<file path="src/rtl/mem_pkg.sv">
// mem_pkg: shared definitions for the memory-stage controller slice.
//   - control-bit indices into the E/M controlSignals bus
//   - memory-stage FSM state encoding
//   - default stack-pointer reset value (top of data memory)
package mem_pkg;

    localparam logic [15:0] SP_RESET_DEFAULT = 16'h07FF;

    localparam int unsigned CTL_MEM_READ  = 0;
    localparam int unsigned CTL_MEM_WRITE = 1;
    localparam int unsigned CTL_PUSH      = 2;
    localparam int unsigned CTL_POP       = 3;
    localparam int unsigned CTL_CALL      = 4;
    localparam int unsigned CTL_RET       = 5;
    localparam int unsigned CTL_REG_WRITE = 6;
    localparam int unsigned CTL_WB_LSB    = 7;
    localparam int unsigned CTL_WB_MSB    = 9;

    typedef enum logic [1:0] {
        ST_IDLE     = 2'd0,
        ST_CALL_LO  = 2'd1,
        ST_RET_HI   = 2'd2,
        ST_RET_DONE = 2'd3
    } state_t;

endpackage

</file>
<file path="src/rtl/mem_stage_ctrl_sp_unit.sv">
// sp_unit: stack pointer register with +/-1 and +/-2 update requests.
// Ports:
//   clk, rst            clock, asynchronous active-high reset (SP -> SP_RESET)
//   inc1/dec1/inc2/dec2 update requests; at most one is expected per cycle
//   sp                  current stack pointer
//   sp_plus1/sp_plus2   sp+1, sp+2 (modulo 2^16)
//   sp_minus1           sp-1 (modulo 2^16)
module sp_unit
    import mem_pkg::*;
#(
    parameter logic [15:0] SP_RESET = SP_RESET_DEFAULT
) (
    input  logic        clk,
    input  logic        rst,
    input  logic        inc1,
    input  logic        dec1,
    input  logic        inc2,
    input  logic        dec2,
    output logic [15:0] sp,
    output logic [15:0] sp_plus1,
    output logic [15:0] sp_plus2,
    output logic [15:0] sp_minus1
);

    logic [15:0] sp_q;

    assign sp        = sp_q;
    assign sp_plus1  = sp_q + 16'd1;
    assign sp_plus2  = sp_q + 16'd2;
    assign sp_minus1 = sp_q - 16'd1;

    always_ff @(posedge clk or posedge rst) begin
        if (rst) begin
            sp_q <= SP_RESET;
        end else if (inc1) begin
            sp_q <= sp_plus1;
        end else if (dec1) begin
            sp_q <= sp_minus1;
        end else if (inc2) begin
            sp_q <= sp_plus2;
        end else if (dec2) begin
            sp_q <= sp_q - 16'd2;
        end
    end

endmodule

</file>
<file path="src/rtl/mem_stage_ctrl.sv">
// mem_stage_ctrl: memory stage of the 16-bit pipeline.
// Drives the single-port data memory from the E/M register, produces the
// M/W write-back fields and owns the stack pointer. Single-cycle ops (load,
// store, push, pop, plain ALU write-back) finish in one cycle; call/interrupt
// (two writes) and ret (two reads) run a small FSM and raise stall.
// Ports:
//   clk, rst              clock, asynchronous active-high reset
//   controlSignals_in     E/M control bus (see mem_pkg indices)
//   ALUData_in            ALU result / memory address
//   ReadData2_in          store/push data
//   WriteAdd_in           destination register
//   PC_in                 [31:0] return address, [47:32] not used here
//   interrupt             interrupt entry request
//   mem_rdata             memory read data, one cycle after mem_re
//   mem_addr/wdata/we/re  data memory port
//   stall                 hold E/M register and upstream stages
//   wb_en/addr/data/ctrl  M/W register inputs
//   pc_out, pc_load       popped return address and its load pulse
//   int_ack               interrupt return address saved
//   sp                    current stack pointer
module mem_stage_ctrl
    import mem_pkg::*;
#(
    parameter logic [15:0] SP_RESET = SP_RESET_DEFAULT
) (
    input  logic        clk,
    input  logic        rst,
    input  logic [9:0]  controlSignals_in,
    input  logic [15:0] ALUData_in,
    input  logic [15:0] ReadData2_in,
    input  logic [2:0]  WriteAdd_in,
    input  logic [47:0] PC_in,
    input  logic        interrupt,
    input  logic [15:0] mem_rdata,
    output logic [15:0] mem_addr,
    output logic [15:0] mem_wdata,
    output logic        mem_we,
    output logic        mem_re,
    output logic        stall,
    output logic        wb_en,
    output logic [2:0]  wb_addr,
    output logic [15:0] wb_data,
    output logic [2:0]  wb_ctrl,
    output logic [31:0] pc_out,
    output logic        pc_load,
    output logic        int_ack,
    output logic [15:0] sp
);

    state_t      state, state_nxt;
    logic        sp_inc1, sp_dec1, sp_inc2, sp_dec2;
    logic [15:0] sp_plus1, sp_plus2, sp_minus1;
    logic        single_done;
    logic        is_load;
    logic        load_pend;
    logic [15:0] wb_data_q;
    logic [15:0] ret_lo;
    logic        unused_pc_hi;

    assign unused_pc_hi = ^PC_in[47:32];

    sp_unit #(.SP_RESET(SP_RESET)) u_sp (
        .clk       (clk),
        .rst       (rst),
        .inc1      (sp_inc1),
        .dec1      (sp_dec1),
        .inc2      (sp_inc2),
        .dec2      (sp_dec2),
        .sp        (sp),
        .sp_plus1  (sp_plus1),
        .sp_plus2  (sp_plus2),
        .sp_minus1 (sp_minus1)
    );

    always_comb begin
        state_nxt   = state;
        mem_addr    = ALUData_in;
        mem_wdata   = ReadData2_in;
        mem_we      = 1'b0;
        mem_re      = 1'b0;
        stall       = 1'b0;
        sp_inc1     = 1'b0;
        sp_dec1     = 1'b0;
        sp_inc2     = 1'b0;
        sp_dec2     = 1'b0;
        single_done = 1'b0;
        is_load     = 1'b0;

        case (state)
            ST_IDLE: begin
                if (interrupt || controlSignals_in[CTL_CALL]) begin
                    mem_we    = 1'b1;
                    mem_addr  = sp;
                    mem_wdata = PC_in[31:16];
                    stall     = 1'b1;
                    state_nxt = ST_CALL_LO;
                end else if (controlSignals_in[CTL_RET]) begin
                    mem_re    = 1'b1;
                    mem_addr  = sp_plus1;
                    stall     = 1'b1;
                    state_nxt = ST_RET_HI;
                end else begin
                    single_done = 1'b1;
                    if (controlSignals_in[CTL_PUSH]) begin
                        mem_we    = 1'b1;
                        mem_addr  = sp;
                        sp_dec1   = 1'b1;
                    end else if (controlSignals_in[CTL_POP]) begin
                        mem_re    = 1'b1;
                        mem_addr  = sp_plus1;
                        sp_inc1   = 1'b1;
                        is_load   = 1'b1;
                    end else if (controlSignals_in[CTL_MEM_WRITE]) begin
                        mem_we    = 1'b1;
                    end else if (controlSignals_in[CTL_MEM_READ]) begin
                        mem_re    = 1'b1;
                        is_load   = 1'b1;
                    end
                end
            end
            ST_CALL_LO: begin
                // E/M is still held, so PC_in carries the same return address.
                mem_we    = 1'b1;
                mem_addr  = sp_minus1;
                mem_wdata = PC_in[15:0];
                sp_dec2   = 1'b1;
                state_nxt = ST_IDLE;
            end
            ST_RET_HI: begin
                mem_re    = 1'b1;
                mem_addr  = sp_plus2;
                stall     = 1'b1;
                state_nxt = ST_RET_DONE;
            end
            ST_RET_DONE: begin
                sp_inc2   = 1'b1;
                state_nxt = ST_IDLE;
            end
            default: begin
                state_nxt = ST_IDLE;
            end
        endcase

        if (rst) begin
            mem_we = 1'b0;
            mem_re = 1'b0;
            stall  = 1'b0;
        end
    end

    always_ff @(posedge clk or posedge rst) begin
        if (rst) begin
            state     <= ST_IDLE;
            wb_en     <= 1'b0;
            wb_addr   <= '0;
            wb_data_q <= '0;
            wb_ctrl   <= '0;
            pc_load   <= 1'b0;
            int_ack   <= 1'b0;
            ret_lo    <= '0;
            load_pend <= 1'b0;
        end else begin
            state     <= state_nxt;
            wb_en     <= single_done & controlSignals_in[CTL_REG_WRITE];
            wb_addr   <= WriteAdd_in;
            wb_data_q <= ALUData_in;
            wb_ctrl   <= controlSignals_in[CTL_WB_MSB:CTL_WB_LSB];
            load_pend <= single_done & is_load;
            pc_load   <= (state == ST_RET_HI);
            int_ack   <= (state == ST_IDLE) & interrupt;
            // In RET_HI the read data is the low word fetched in the first ret cycle.
            if (state == ST_RET_HI) begin
                ret_lo <= mem_rdata;
            end
        end
    end

    // Load results arrive on mem_rdata in the write-back cycle, so they are
    // steered combinationally rather than registered a second time.
    assign wb_data = load_pend ? mem_rdata : wb_data_q;

    // High word is on mem_rdata in the cycle pc_load is high; pc_out is only
    // meaningful alongside pc_load.
    assign pc_out = {mem_rdata, ret_lo};

endmodule

</file>
<file path="config.mk">
export PLATFORM = ihp-sg13g2
export DESIGN_NAME = mem_stage_ctrl
export DESIGN_NICKNAME = d
export VERILOG_FILES = /design/src/rtl/mem_pkg.sv /design/src/rtl/mem_stage_ctrl_sp_unit.sv /design/src/rtl/mem_stage_ctrl.sv
export SDC_FILE = /design/constraint.sdc
export NUM_CORES = 1
export LEC_CHECK = 0
export BUFFER_PORTS_ARGS = -buffer_cell sg13g2_buf_4
export CELL_PAD_IN_SITES_DETAIL_PLACEMENT = 1
export CELL_PAD_IN_SITES_GLOBAL_PLACEMENT = 1
export CORE_MARGIN = 18
export CORE_UTILIZATION = 40
export CTS_CLUSTER_SIZE = 7
export DETAILED_ROUTE_END_ITERATION = 6
export MAX_ROUTING_LAYER = Metal4
export PLACE_DENSITY = 0.84
export SLEW_MARGIN = 10
export SYNTH_ARGS = -nofsm -noshare
export SYNTH_HDL_FRONTEND = slang
export SYNTH_SLANG_ARGS = --single-unit
</file>
<file path="constraint.sdc">
create_clock -name clk -period 4.8 [get_ports clk]
set_clock_uncertainty 0.2 [all_clocks]
set_input_delay 0.24 -clock clk [delete_from_list [all_inputs] [get_ports clk]]
set_output_delay 0.24 -clock clk [all_outputs]
set_load 0.02 [all_outputs]
</file>
; ---- Word-level counts from Yosys, hierarchy flattened
; Index checks and enable logic that the tools add are counted.
; W data, S select, Z words.
[totals]
reg_bits = 60
in_bits = 112
output_inout_bits = 108
[op_classes]
addsub = 4
n_eq_ne = 4
n_mux = 51
bitwise = 3
reduce_logical = 4
[ops]
columns = cell, count
row1 = $mux W16, 10
row2 = $pmux W16 S3, 1
row3 = $mux W1, 33
row4 = $pmux W16 S2, 1
row5 = $add A16 B1 Y16 const B, 1
row6 = $add A16 B2 Y16 const B, 1
row7 = $sub A16 B1 Y16 const B, 1
row8 = $sub A16 B2 Y16 const B, 1
row9 = $pmux W1 S2, 3
row10 = $pmux W2 S3, 1
row11 = $eq A2 B2 Y1 const B, 2
row12 = $mux W2, 2
row13 = $reduce_bool A4 Y1, 1
row14 = $and A1 B1 Y1, 3
row15 = $ne A3 B3 Y1 const B, 1
row16 = $eq A2 B1 Y1 const B, 1
row17 = $logic_not A2 Y1, 1
row18 = $reduce_or A2 Y1, 1
row19 = $logic_or A1 B1 Y1, 1

; ---- Depth between registers and ports, before layout
; Gate-level depths: netlist of run 1.
[logic_depth]
ltp_word = 8
mapped_depth = 9
depth_no_buf = 7

; ---- Cells and area by module
; From an unflattened synthesis of run 1, not the netlist that was laid out.
[hier_totals]
hier_cells = 616
area_unflattened_um2 = 9293.6
[modules_own_cells]
columns = mod, n_inst, cells_per_inst, area_each_um2, seq_area_each_um2
row1 = mem_stage_ctrl, 1, 312, 5627.1, 2155.5
row2 = sp_unit, 1, 304, 3666.6, 783.8

; ---- Least setup slack after synthesis of run 1
; No wires, ideal clock.
[synth_path]
path_kind = register -> output
startpoint = reg u_sp.sp_q[1], in the netlist u_sp.sp[1]
endpoint = out mem_addr[13]
arrival_time_ns = 1.206
required_time_ns = 4.360
path_slack_ns = 3.154
path_stages_with_launch = 9
path_buffers = 2
cell_sequence = dfrbpq_1 > buf_8 > or3_1 > buf_2 > nor3_1 > nand4_1 > a21oi_1 > nor2_1 > o21ai_1
[synth_via]
elab_chain_len = 6
elab_cells_between_ends = 8
[synth_rtl]
columns = element, line_no
row1 = "start, declared", mem_stage_ctrl_sp_unit.sv:25  ; logic [15:0] sp_q;
row2 = "start signal, assigned", mem_stage_ctrl_sp_unit.sv:36  ; sp_q <= sp_plus1;
row3 = "start signal, assigned", mem_stage_ctrl_sp_unit.sv:38  ; sp_q <= sp_minus1;
row4 = "start signal, assigned", mem_stage_ctrl_sp_unit.sv:40  ; sp_q <= sp_plus2;
row5 = $add A16 B1 Y16, mem_stage_ctrl_sp_unit.sv:28  ; assign sp_plus1 = sp_q + 16'd1;
row6 = $mux W16, mem_stage_ctrl.sv:108  ; end else if (controlSignals_in[CTL_POP]) begin
row7 = $mux W16, mem_stage_ctrl.sv:104  ; if (controlSignals_in[CTL_PUSH]) begin
row8 = $mux W16, mem_stage_ctrl.sv:97  ; end else if (controlSignals_in[CTL_RET]) begin
row9 = $mux W16, mem_stage_ctrl.sv:91  ; if (interrupt || controlSignals_in[CTL_CALL]) begin
row10 = $pmux W16 S3 (*), mem_stage_ctrl.sv:89  ; case (state)
row11 = "end, declared", mem_stage_ctrl.sv:35  ; output logic [15:0] mem_addr,
; Mark *: on every way between the ends. The rest lies on a longest branch, timed or not.

; ---- Worst setup path after layout of run 1
[layout_path]
startpoint = in interrupt
endpoint = out mem_addr[12]
[layout_via]
elab_chain_len = 3
[layout_rtl]
columns = element, line_no
row1 = "start, declared", mem_stage_ctrl.sv:33  ; input logic interrupt,
row2 = $logic_or A1 B1 Y1, mem_stage_ctrl.sv:91
row3 = $mux W16, mem_stage_ctrl.sv:91
row4 = $pmux W16 S3, mem_stage_ctrl.sv:89
; No other way between the ends.

==> impl_metrics.csv, run 1 <==
group,metric,value,unit
placement,gp_routability_congestion,0.654,
cts,cts_num_sinks,60,
layout,area_delta_synth_final,47.5,%
synthesis,synth_largest_type_area_fraction,0.341,
layout,design_area,12700,µm²
timing,setup_violation_total_in_the_final_timing_report,0,
synthesis,synth_comb_area_leader,"simple AND/OR/NAND/NOR gates",
synthesis,largest_area_contributor_in_the_netlist,"sg13g2_dfrbpq_1",
setup_path,critPathLaunchType,"input port",
setup_path,crit_slowest_cell,"sg13g2_o21ai_1",
status,failed_checks,"fanout limit",
die,num_io_pins,220,
synthesis,synthCells,623,
setup_path,worstSetupEndpoint,"mem_addr[12]",
min_path,min_path_type,"in2reg",
synthesis,synth_compound_area_frac,0.201,
layout,filler_cell_count,1414,
synthesis,synth_common_cells,"sg13g2_nand2_1 (67), sg13g2_dfrbpq_1 (60), sg13g2_o21ai_1 (59), sg13g2_nor2_1 (54), sg13g2_a22oi_1 (53)",
timing,finalHoldViolations,0,
timing,max_slew_margin,0.816,
cts,ctsLongestPathBuffers,2,
timing,final-max-slew-violation-count,0,
setup_path,length_in_cells_of_the_worst_reg_to_reg_path,7,
grt,first_global_vias,5769,
placement,place.detailed.hpwl,23.9,mm
setup_path,timing.critical_path.fanout_max,8,
die,rows,38,
die,die_width,183,µm
synthesis,synth.lib_cells_used.distinct,34,
synthesis,yosys-mux-area-fraction,0.0738,
status,run_status,"finished with violations",
setup_path,path_delay_family,"compound AO/OA/AOI/OAI gates",
cts,cts_made_buffers,17,
cts,cts_max_level,4,
timing,rsz0062_at_grt,"false",
timing,hold-worst-slack,46.7,ps
cts,tritoncts,"built",
die,core_region_area,21000,µm²
drt,wire_length_on_metal3,12.9,mm
job,maxCapViolCount,0,
setup_path,first_element_of_the_critical_path,"interrupt",
setup_path,cp_num_cells,9,
drt,antenna_violating_nets_post_route,0,
timing,fin_setup_tns,0,ps
layout,nNetsFinal,982,
setup_path,critical_path.endpoint_type,"output pin",
power_and_ir_drop,static-leakage-power,539,nW
cts,cell_chosen_for_the_clock_root,"sg13g2_buf_8",
setup_path,cpMostUsedCell,"sg13g2_o21ai_1",
setup_path,timing.rr.end,"u_sp.sp[14]",
drt,route.layer.metal2.wl,17.8,mm
synthesis,ys_seq_elements,60,
synthesis,synth_simple_gate_area_share,0.241,
setup_path,criticalPathCategory,"in2out",
grt,grt.overflow.total,0,
synthesis,synth.yosys.warnings,1,
setup_path,worstPathCellList,"dlygate4sd3_1 > buf_4 > nor4_2 > o21ai_1 > o21ai_1 > nor2b_1 > nor4_1 > o21ai_1 > buf_4",
grt,antenna_found_initial,0,
placement,placedInstanceArea,11300,µm²
die,vertical_die_dimension,183,µm
setup_path,setup.reg_to_reg.worst_slack,2570,ps
power_and_ir_drop,ir_worst_vdd,4210,µV
cts,cts.reportedPaths.clkPinSlew,30,ps
die,taps,0,
grt,grt_max_degree,17,
setup_path,critPathArrivalTime,2240,ps
placement,placed_cells_incl_taps,810,
layout,layoutNonFillerInstCount,872,
synthesis,synth_top_cells_by_area,"sg13g2_dfrbpq_1 (34%), sg13g2_mux2_1 (6.9%), sg13g2_a22oi_1 (6.7%)",
timing,final_min_period_over_clock_period,0.559,
setup_path,crit_path_max_incr_delay,450,ps
die,floorplan.initialDensity,0.410,
drt,firstDrtPassIters,5,
drt,finalWirelength,32.2,mm
cts,clkLatencyLatePin,290,ps
drt,detailedRoute.firstIterationViolations,348,
die,area_enclosed_by_the_die_boundary,33400,µm²
synthesis,post_synth_xor_area_fraction,0.0437,
power_and_ir_drop,pwr_density_cell,224,nW/µm²
synthesis,synthFlopType,"sg13g2_dfrbpq_1",
setup_path,worst_r2r_startpoint,"u_sp.sp[2]",
timing,final.min_clock_period,2680,ps
timing,max_freq,0.373,GHz
grt,groute.usage.overall,0.178,
grt,grt_pass1_wl,47.9,mm
layout,antennaDiodeCount,0,
drt,vias_per_cell,6.76,
layout,drive_above_1_share,0.264,
drt,num_vias,5892,
drt,routedWlPerCell,37.0,µm
setup_path,critPathBufInv,3,
timing,max_slew.worst_pin.slew,463,ps
power_and_ir_drop,post-layout-total-power,2.85,mW
setup_path,worstPathRequired,4360,ps
drt,drt_drc_violations_left,0,
synthesis,yosysMostFrequentCell,"sg13g2_nand2_1",
cts,post_cts_resize_count,0,
timing,drv_fanout,1,
synthesis,synth_nets,735,
drt,detailroute.wirelength.metal4,1.59,mm
synthesis,avgSynthCellArea,13.9,µm²
synthesis,seq_area_frac_synth,0.341,
synthesis,post_synth_instance_area,8630,µm²
placement,port_buffers,203,
logic make-up after synthesis:
group / after synthesis
AND/OR/NAND/NOR: 234
AO/OA/AOI/OAI: 168
buffers and inverters: 101
flip-flops: 60
multiplexers: 34
XOR/XNOR: 26
per-layer routing:
layer	global-route usage	part of all wire	up-vias
Metal1	-	-	2744
Metal5	-	0	-
Metal4	0.00404	0.049	0
Metal2	0.354	0.55	2877
Metal3	0.176	0.40	271
tightest hold or removal path, cell delays in order:
cell	delay (ps)
sg13g2_buf_4	60
sg13g2_and2_1	70
sg13g2_nor2_1	80
sg13g2_nor2_1	40
registers in the layout, summed over array words and instances, names as in the netlist:
register	flops
int_ack	1
load_pend	1
pc_load	1
ret_lo	16
state	2
u_sp.sp	16
wb_addr	3
wb_ctrl	3
wb_data_q	16
wb_en	1
cell usage in the layout (no fill, tap or decap), types with 22 or more instances in the layout:
cell                    n
sg13g2_dfrbpq_1        60
sg13g2_xnor2_1         24
sg13g2_inv_1           29
sg13g2_o21ai_1         59
sg13g2_mux2_1          33
sg13g2_buf_4          203
sg13g2_dlygate4sd3_1   41
sg13g2_nor2_1          54
sg13g2_buf_1           60
sg13g2_a21oi_1         33
sg13g2_nand3_1         22
sg13g2_a22oi_1         53
sg13g2_nand2_1         67
worst min path at each step:
stage / slack (ps) / from / to / cells after the start
global placement: 110 / ret_lo[8] / ret_lo[8] / 1
CTS: 20 / controlSignals_in[0] / load_pend / 4
global route: 60 / controlSignals_in[0] / load_pend / 4
finish: 50 / controlSignals_in[0] / load_pend / 4
floorplan: 70 / WriteAdd_in[0] / wb_addr[0] / 0
detailed placement: 110 / ret_lo[8] / ret_lo[8] / 1
stage by stage:
| stage | setup slack [ps] | util |
|---|---|---|
| 3_5_place_dp | 2540 | 0.537 |
| 3_3_place_gp | 2590 | 0.537 |
| 4_1_cts | 2170 | 0.605 |
| 6_report | 2120 | 0.605 |
| 5_1_grt | 2050 | 0.605 |
| 2_1_floorplan | 3100 | - |
where the power goes:
| part | internal (mW) | total [mW] | switching (mW) |
|---|---|---|---|
| combinational | 0.519 | 1.21 | 0.690 |
| sequential | 0.843 | 0.929 | 0.0866 |
| clock | 0.500 | 0.709 | 0.208 |
repair_timing:
action / in CTS / in global routing
hold buffers: 41 / 0
setup endpoints to repair: 0 / 0
setup buffers: 0 / 0
endpoints found under the hold margin: 40 / 0
cell type report:
class,count,area (µm²),share of cell area
Clock buffer,17,749,0.0589
Clock inverter,4,21.8,0.00171
Inverter,25,136,0.0107
Multi-Input combinational cell,462,4830,0.379
Sequential cell,60,2940,0.231
Timing Repair Buffer,304,4050,0.318
(Power assumes the default switching activity.)
==> inputs of run 2 (changes only) <==
ABC_AREA = 1   (was not set)
CORE_UTILIZATION = 33   (was 40)
PLACE_DENSITY = 0.76   (was 0.84)
clock period = 2.42 ns   (was 4.8 ns; I/O delays follow)
==> impl_metrics.csv, run 2 <==
group,metric,value,unit
status,run_status,"finished with violations",
status,failed_checks,"fanout limit",
synthesis,synth_largest_type_area_fraction,0.356,
setup_path,critPathArrivalTime,1910,ps
die,taps,0,
synthesis,synth_nets,759,
cts,clkLatencyLatePin,290,ps
timing,max_freq,0.449,GHz
power_and_ir_drop,static-leakage-power,752,nW
grt,antenna_found_initial,0,
layout,area_delta_synth_final,52.7,%
setup_path,worst_r2r_startpoint,"state[0]",
timing,drv_fanout,1,
layout,multi_input_gate_area,4330,µm²
grt,grt.overflow.total,0,
cts,cts.reportedPaths.clkPinSlew,30,ps
layout,antennaDiodeCount,0,
drt,detailroute.wirelength.metal4,745,µm
drt,routedWlPerCell,32.1,µm
layout,nNetsFinal,1026,
layout,layoutNonFillerInstCount,916,
synthesis,avgSynthCellArea,12.8,µm²
timing,fin_setup_tns,0,ps
placement,placed_cells_incl_taps,847,
setup_path,criticalPathCategory,"reg2out",
grt,grt_pass1_wl,43.3,mm
cts,cell_chosen_for_the_clock_root,"sg13g2_buf_8",
synthesis,synth_common_cells,"sg13g2_nand2_1 (113), sg13g2_inv_1 (63), sg13g2_dfrbpq_1 (60), sg13g2_nor2_1 (60), sg13g2_o21ai_1 (56)",
grt,first_global_vias,5754,
layout,drive_above_1_share,0.283,
grt,grt_max_degree,17,
timing,rsz0062_at_grt,"false",
synthesis,yosys-mux-area-fraction,0.0440,
synthesis,synth_comb_area_leader,"simple AND/OR/NAND/NOR gates",
cts,tritoncts,"built",
synthesis,largest_area_contributor_in_the_netlist,"sg13g2_dfrbpq_1",
cts,ctsLongestPathBuffers,2,
drt,num_vias,5373,
min_path,min_path_type,"in2async",
timing,setup_violation_total_in_the_final_timing_report,0,
drt,drt_drc_violations_left,0,
cts,cts_max_level,4,
synthesis,synthCells,647,
power_and_ir_drop,pwr_density_cell,538,nW/µm²
die,area_enclosed_by_the_die_boundary,37700,µm²
placement,place.detailed.hpwl,23.3,mm
die,num_io_pins,220,
timing,final.min_clock_period,2230,ps
setup_path,critical_path.endpoint_type,"output pin",
drt,firstDrtPassIters,4,
placement,gp_routability_congestion,0.609,
grt,groute.usage.overall,0.142,
setup_path,critPathLaunchType,"flop",
timing,max_slew.worst_pin.slew,434,ps
drt,finalWirelength,29.4,mm
power_and_ir_drop,ir_worst_vdd,10700,µV
timing,max_slew_margin,0.827,
synthesis,synthFlopType,"sg13g2_dfrbpq_1",
drt,detailedRoute.firstIterationViolations,364,
layout,design_area,12600,µm²
layout,commonest_non_fill_non_tap_cell_in_the_layout,"sg13g2_buf_4",
setup_path,first_element_of_the_critical_path,"u_sp.sp[1]",
synthesis,synth.yosys.warnings,1,
drt,route.layer.metal2.wl,16.4,mm
layout,sequential_cell_area,2940,µm²
cts,cts_num_sinks,60,
synthesis,post_synth_xor_area_fraction,0.0317,
cts,cts_made_buffers,17,
die,vertical_die_dimension,194,µm
drt,antenna_violating_nets_post_route,0,
job,maxCapViolCount,0,
synthesis,synth_simple_gate_area_share,0.267,
synthesis,yosysMostFrequentCell,"sg13g2_nand2_1",
synthesis,synth.lib_cells_used.distinct,29,
drt,vias_per_cell,5.87,
layout,layout_common_cells,"sg13g2_buf_4 (203), sg13g2_nand2_1 (113), sg13g2_inv_1 (67)",
placement,placedInstanceArea,11000,µm²
placement,port_buffers,203,
die,die_width,194,µm
synthesis,ys_seq_elements,60,
synthesis,seq_area_frac_synth,0.356,
layout,filler_cell_count,1736,
synthesis,synth_compound_area_frac,0.182,
synthesis,synth_top_cells_by_area,"sg13g2_dfrbpq_1 (36%), sg13g2_nand2_1 (9.9%), sg13g2_o21ai_1 (6.2%)",
die,floorplan.initialDensity,0.338,
setup_path,timing.critical_path.fanout_max,7,
die,core_region_area,24400,µm²
synthesis,post_synth_instance_area,8250,µm²
drt,wire_length_on_metal3,12.3,mm
timing,final-max-slew-violation-count,0,
timing,finalHoldViolations,0,
die,rows,41,
timing,final_min_period_over_clock_period,0.921,
setup_path,worstPathRequired,2100,ps
## run 2: changes by cell type after synthesis, moves of 11 or more
cell,previous run,this run
sg13g2_mux2_1,33,20
sg13g2_nand2_1,67,113
sg13g2_inv_1,25,63
sg13g2_a22oi_1,53,37
sg13g2_nand3_1,22,36
sg13g2_and2_1,13,2
sg13g2_buf_2,14,3
sg13g2_a21oi_1,33,45
## run 2: power by group
part	internal, mW	switching, mW
sequential	1.71	0.197
clock	0.992	0.391
combinational	1.48	2.00
## run 2: timing repair
action	in CTS	in global routing
hold endpoints to repair	44	0
setup endpoints to repair	0	1
hold buffers	48	0
resized for setup	0	1
setup buffers	0	0
## run 2: cells by family (layout without fill, tap and decap cells)
| logic type | count (synthesis) | in the layout |
|---|---|---|
| AND/OR/NAND/NOR | 268 | 268 |
| AO/OA/AOI/OAI | 151 | 151 |
| buffers and inverters | 130 | 399 |
| flip-flops | 60 | 60 |
| multiplexers | 20 | 20 |
| XOR/XNOR | 18 | 18 |
## run 2: path summary, 6_finish.rpt
path | end | cells after the start | slack (ps)
worst max-delay path | mem_addr[14] | 10 | 190
worst min-delay path | state[1] | 2 | 60
worst max register to register | load_pend | 8 | 470
worst min register to register | ret_lo[8] | 2 | 110
max in group asynchronous | ret_lo[6] | 4 | 1430
min in group clk | state[0] | 5 | 60
## run 2: through the flow
stage | worst slack (ps) | power (mW) | util | hold WS, ps
after floorplan | 839 | 3.86 | - | -46.8
after CTS | 140 | 6.79 | 0.516 | 31.3
after global routing | 31.7 | 7.18 | 0.516 | 51.9
after detailed placement | 527 | 5.33 | 0.452 | 13.6
after global placement | 544 | 5.23 | 0.452 | 13.8
final | 191 | 6.78 | 0.516 | 57.0
## run 2: cell type report
class | count | share of cell area
inverters | 73 | 0.0341
clock inverters | 4 | 0.00173
flip-flops and latches | 60 | 0.233
multi-input cells | 457 | 0.344
repair buffers | 305 | 0.328
clock buffers | 17 | 0.0595
## run 2: layer usage
metal / vias up / global-route usage / part of all wire
Metal3: 114 / 0.156 / 0.42
Metal1: 2712 / - / -
Metal4: 0 / 0.000118 / 0.025
Metal5: - / - / 0
Metal2: 2547 / 0.268 / 0.56
## run 2: critical path, stage by stage (launching register included)
cell,delay [ps]
sg13g2_dfrbpq_1,260
sg13g2_nand2_1,200
sg13g2_nor2b_2,160
sg13g2_nand3_1,220
sg13g2_nor2b_2,170
sg13g2_nand2_1,140
sg13g2_nand2_1,50
sg13g2_and2_1,100
sg13g2_nand2b_1,70
sg13g2_nand3_1,120
sg13g2_buf_4,120
==> inputs of run 3 (changes only) <==
MAX_ROUTING_LAYER = not set   (was Metal4)
==> impl_metrics.csv, run 3 (synthesis gave the netlist of run 2 again) <==
group,metric,value,unit
layout,drive_above_1_share,0.283,
drt,drt_drc_violations_left,0,
power_and_ir_drop,pwr-share-comb,0.513,
placement,place_ws,527,ps
die,taps,0,
drt,finalWirelength,29.4,mm
placement,gp_routability_congestion,0.493,
grt,grt_max_degree,17,
timing,fin_setup_tns,0,ps
setup_path,criticalPathCategory,"reg2out",
layout,area_delta_synth_final,52.7,%
timing,final.min_clock_period,2260,ps
layout,layoutNonFillerInstCount,916,
setup_path,worst_r2r_startpoint,"state[0]",
cts,clkLatencyLatePin,290,ps
power_and_ir_drop,share_clk_of_total_power,0.205,
layout,postLayoutCoreUtil,0.516,
die,area_enclosed_by_the_die_boundary,37700,µm²
timing,setup_slack,157,ps
setup_path,timing.critical_path.fanout_max,7,
setup_path,timing.rr.end,"load_pend",
power_and_ir_drop,power.share.switching,0.383,
power_and_ir_drop,p_int,4.19,mW
cts,ctsLongestPathBuffers,2,
timing,hold-worst-slack,52.5,ps
setup_path,length_in_cells_of_the_worst_reg_to_reg_path,8,
layout,commonest_non_fill_non_tap_cell_in_the_layout,"sg13g2_buf_4",
grt,grt.overflow.total,0,
layout,filler_cell_count,1736,
drt,vias_per_cell,5.94,
die,num_io_pins,220,
die,core_region_area,24400,µm²
layout,antennaDiodeCount,0,
cts,tritoncts,"built",
power_and_ir_drop,post-layout-total-power,6.78,mW
timing,drv_fanout,1,
setup_path,critPathLaunchType,"flop",
placement,placed_cells_incl_taps,847,
die,floorplan.initialDensity,0.338,
placement,place.detailed.hpwl,23.3,mm
power_and_ir_drop,pwr_density_cell,538,nW/µm²
timing,max_freq,0.442,GHz
cts,cts_setup_buffers,0,
power_and_ir_drop,power_frac_seq,0.281,
grt,antenna_found_initial,0,
setup_path,setup.reg_to_reg.worst_slack,500,ps
cts,cell_chosen_for_the_clock_root,"sg13g2_buf_8",
status,failed_checks,"fanout limit",
die,die_width,194,µm
timing,rsz0062_at_grt,"false",
layout,design_area,12600,µm²
timing,max_slew_margin,0.831,
setup_path,critPathArrivalTime,1940,ps
power_and_ir_drop,switching_power,2.59,mW
job,maxCapViolCount,0,
layout,layout_common_cells,"sg13g2_buf_4 (203), sg13g2_nand2_1 (113), sg13g2_inv_1 (67)",
placement,placedInstanceArea,11000,µm²
drt,firstDrtPassIters,5,
drt,routedWlPerCell,32.1,µm
cts,cts_max_level,4,
grt,grt_pass1_wl,43.2,mm
die,rows,41,
setup_path,first_element_of_the_critical_path,"u_sp.sp[1]",
timing,final_min_period_over_clock_period,0.935,
timing,final-max-slew-violation-count,0,
timing,finalHoldViolations,0,
die,vertical_die_dimension,194,µm
cts,cts_made_buffers,17,
drt,num_vias,5437,
power_and_ir_drop,static-leakage-power,752,nW
timing,max_slew.worst_pin.slew,425,ps
power_and_ir_drop,ir_worst_vdd,10800,µV
min_path,min_path_type,"in2async",
status,run_status,"finished with violations",
grt,first_global_vias,5724,
cts,cts_num_sinks,60,
cts,cts.reportedPaths.clkPinSlew,30,ps
setup_path,worstPathRequired,2100,ps
timing,setup_violation_total_in_the_final_timing_report,0,
layout,nNetsFinal,1026,
drt,detailedRoute.firstIterationViolations,331,
drt,antenna_violating_nets_post_route,0,
setup_path,critical_path.endpoint_type,"output pin",
placement,port_buffers,203,
grt,groute.usage.overall,0.103,
run 3: cell counts in the layout (fill, tap and decap cells not counted):
No cell type changed its count.
run 3: worst max path at each step:
stage                               to  slack [ps]  cells past startpoint
after CTS                  mem_addr[5]         140                     10
after floorplan                int_ack         840                      1
final                     mem_addr[14]         160                     10
after global routing      mem_addr[14]          30                     10
after global placement    mem_addr[14]         540                     10
after detailed placement  mem_addr[14]         530                     10
run 3: timing repair:
action                                 4_1_cts  5_1_grt
hold buffers                                48        0
resized for setup                            0        1
setup endpoints to repair                    0        1
endpoints found under the hold margin       44        0
run 3: metal layers:
| layer | vias up | global-route usage | routed length, µm | share of wire |
|---|---|---|---|---|
| Metal1 | 2712 | - | - | - |
| Metal2 | 2585 | 0.269 | 16300 | 0.56 |
| Metal3 | 136 | 0.155 | 12300 | 0.42 |
| Metal4 | 4 | 0.000118 | 811 | 0.028 |
| Metal5 | - | 0 | 27 | 0.00092 |
run 3: layout make-up:
type,instances,area (µm²),share of cell area
Clock buffer,17,749,0.0595
Multi-Input combinational cell,457,4330,0.344
Clock inverter,4,21.8,0.00173
Sequential cell,60,2940,0.233
Timing Repair Buffer,305,4130,0.328
Inverter,73,430,0.0341
run 3: critical path, stage by stage (launching register included):
cell             delay (ps)
sg13g2_dfrbpq_1         260
sg13g2_nand2_1          200
sg13g2_nor2b_2          160
sg13g2_nand3_1          240
sg13g2_nor2b_2          170
sg13g2_nand2_1          140
sg13g2_nand2_1           50
sg13g2_and2_1           100
sg13g2_nand2b_1          70
sg13g2_nand3_1          120
sg13g2_buf_4            120
run 3: power groups by stage:
stage | sequential [mW] | clock [mW] | combinational [mW]
6_report | 1.91 | 1.39 | 3.48
5_1_grt | 1.94 | 1.46 | 3.78
4_1_cts | 1.91 | 1.40 | 3.48
3_5_place_dp | 1.91 | 0 | 3.42
3_3_place_gp | 1.90 | 0 | 3.33
2_1_floorplan | 1.90 | 0 | 1.96
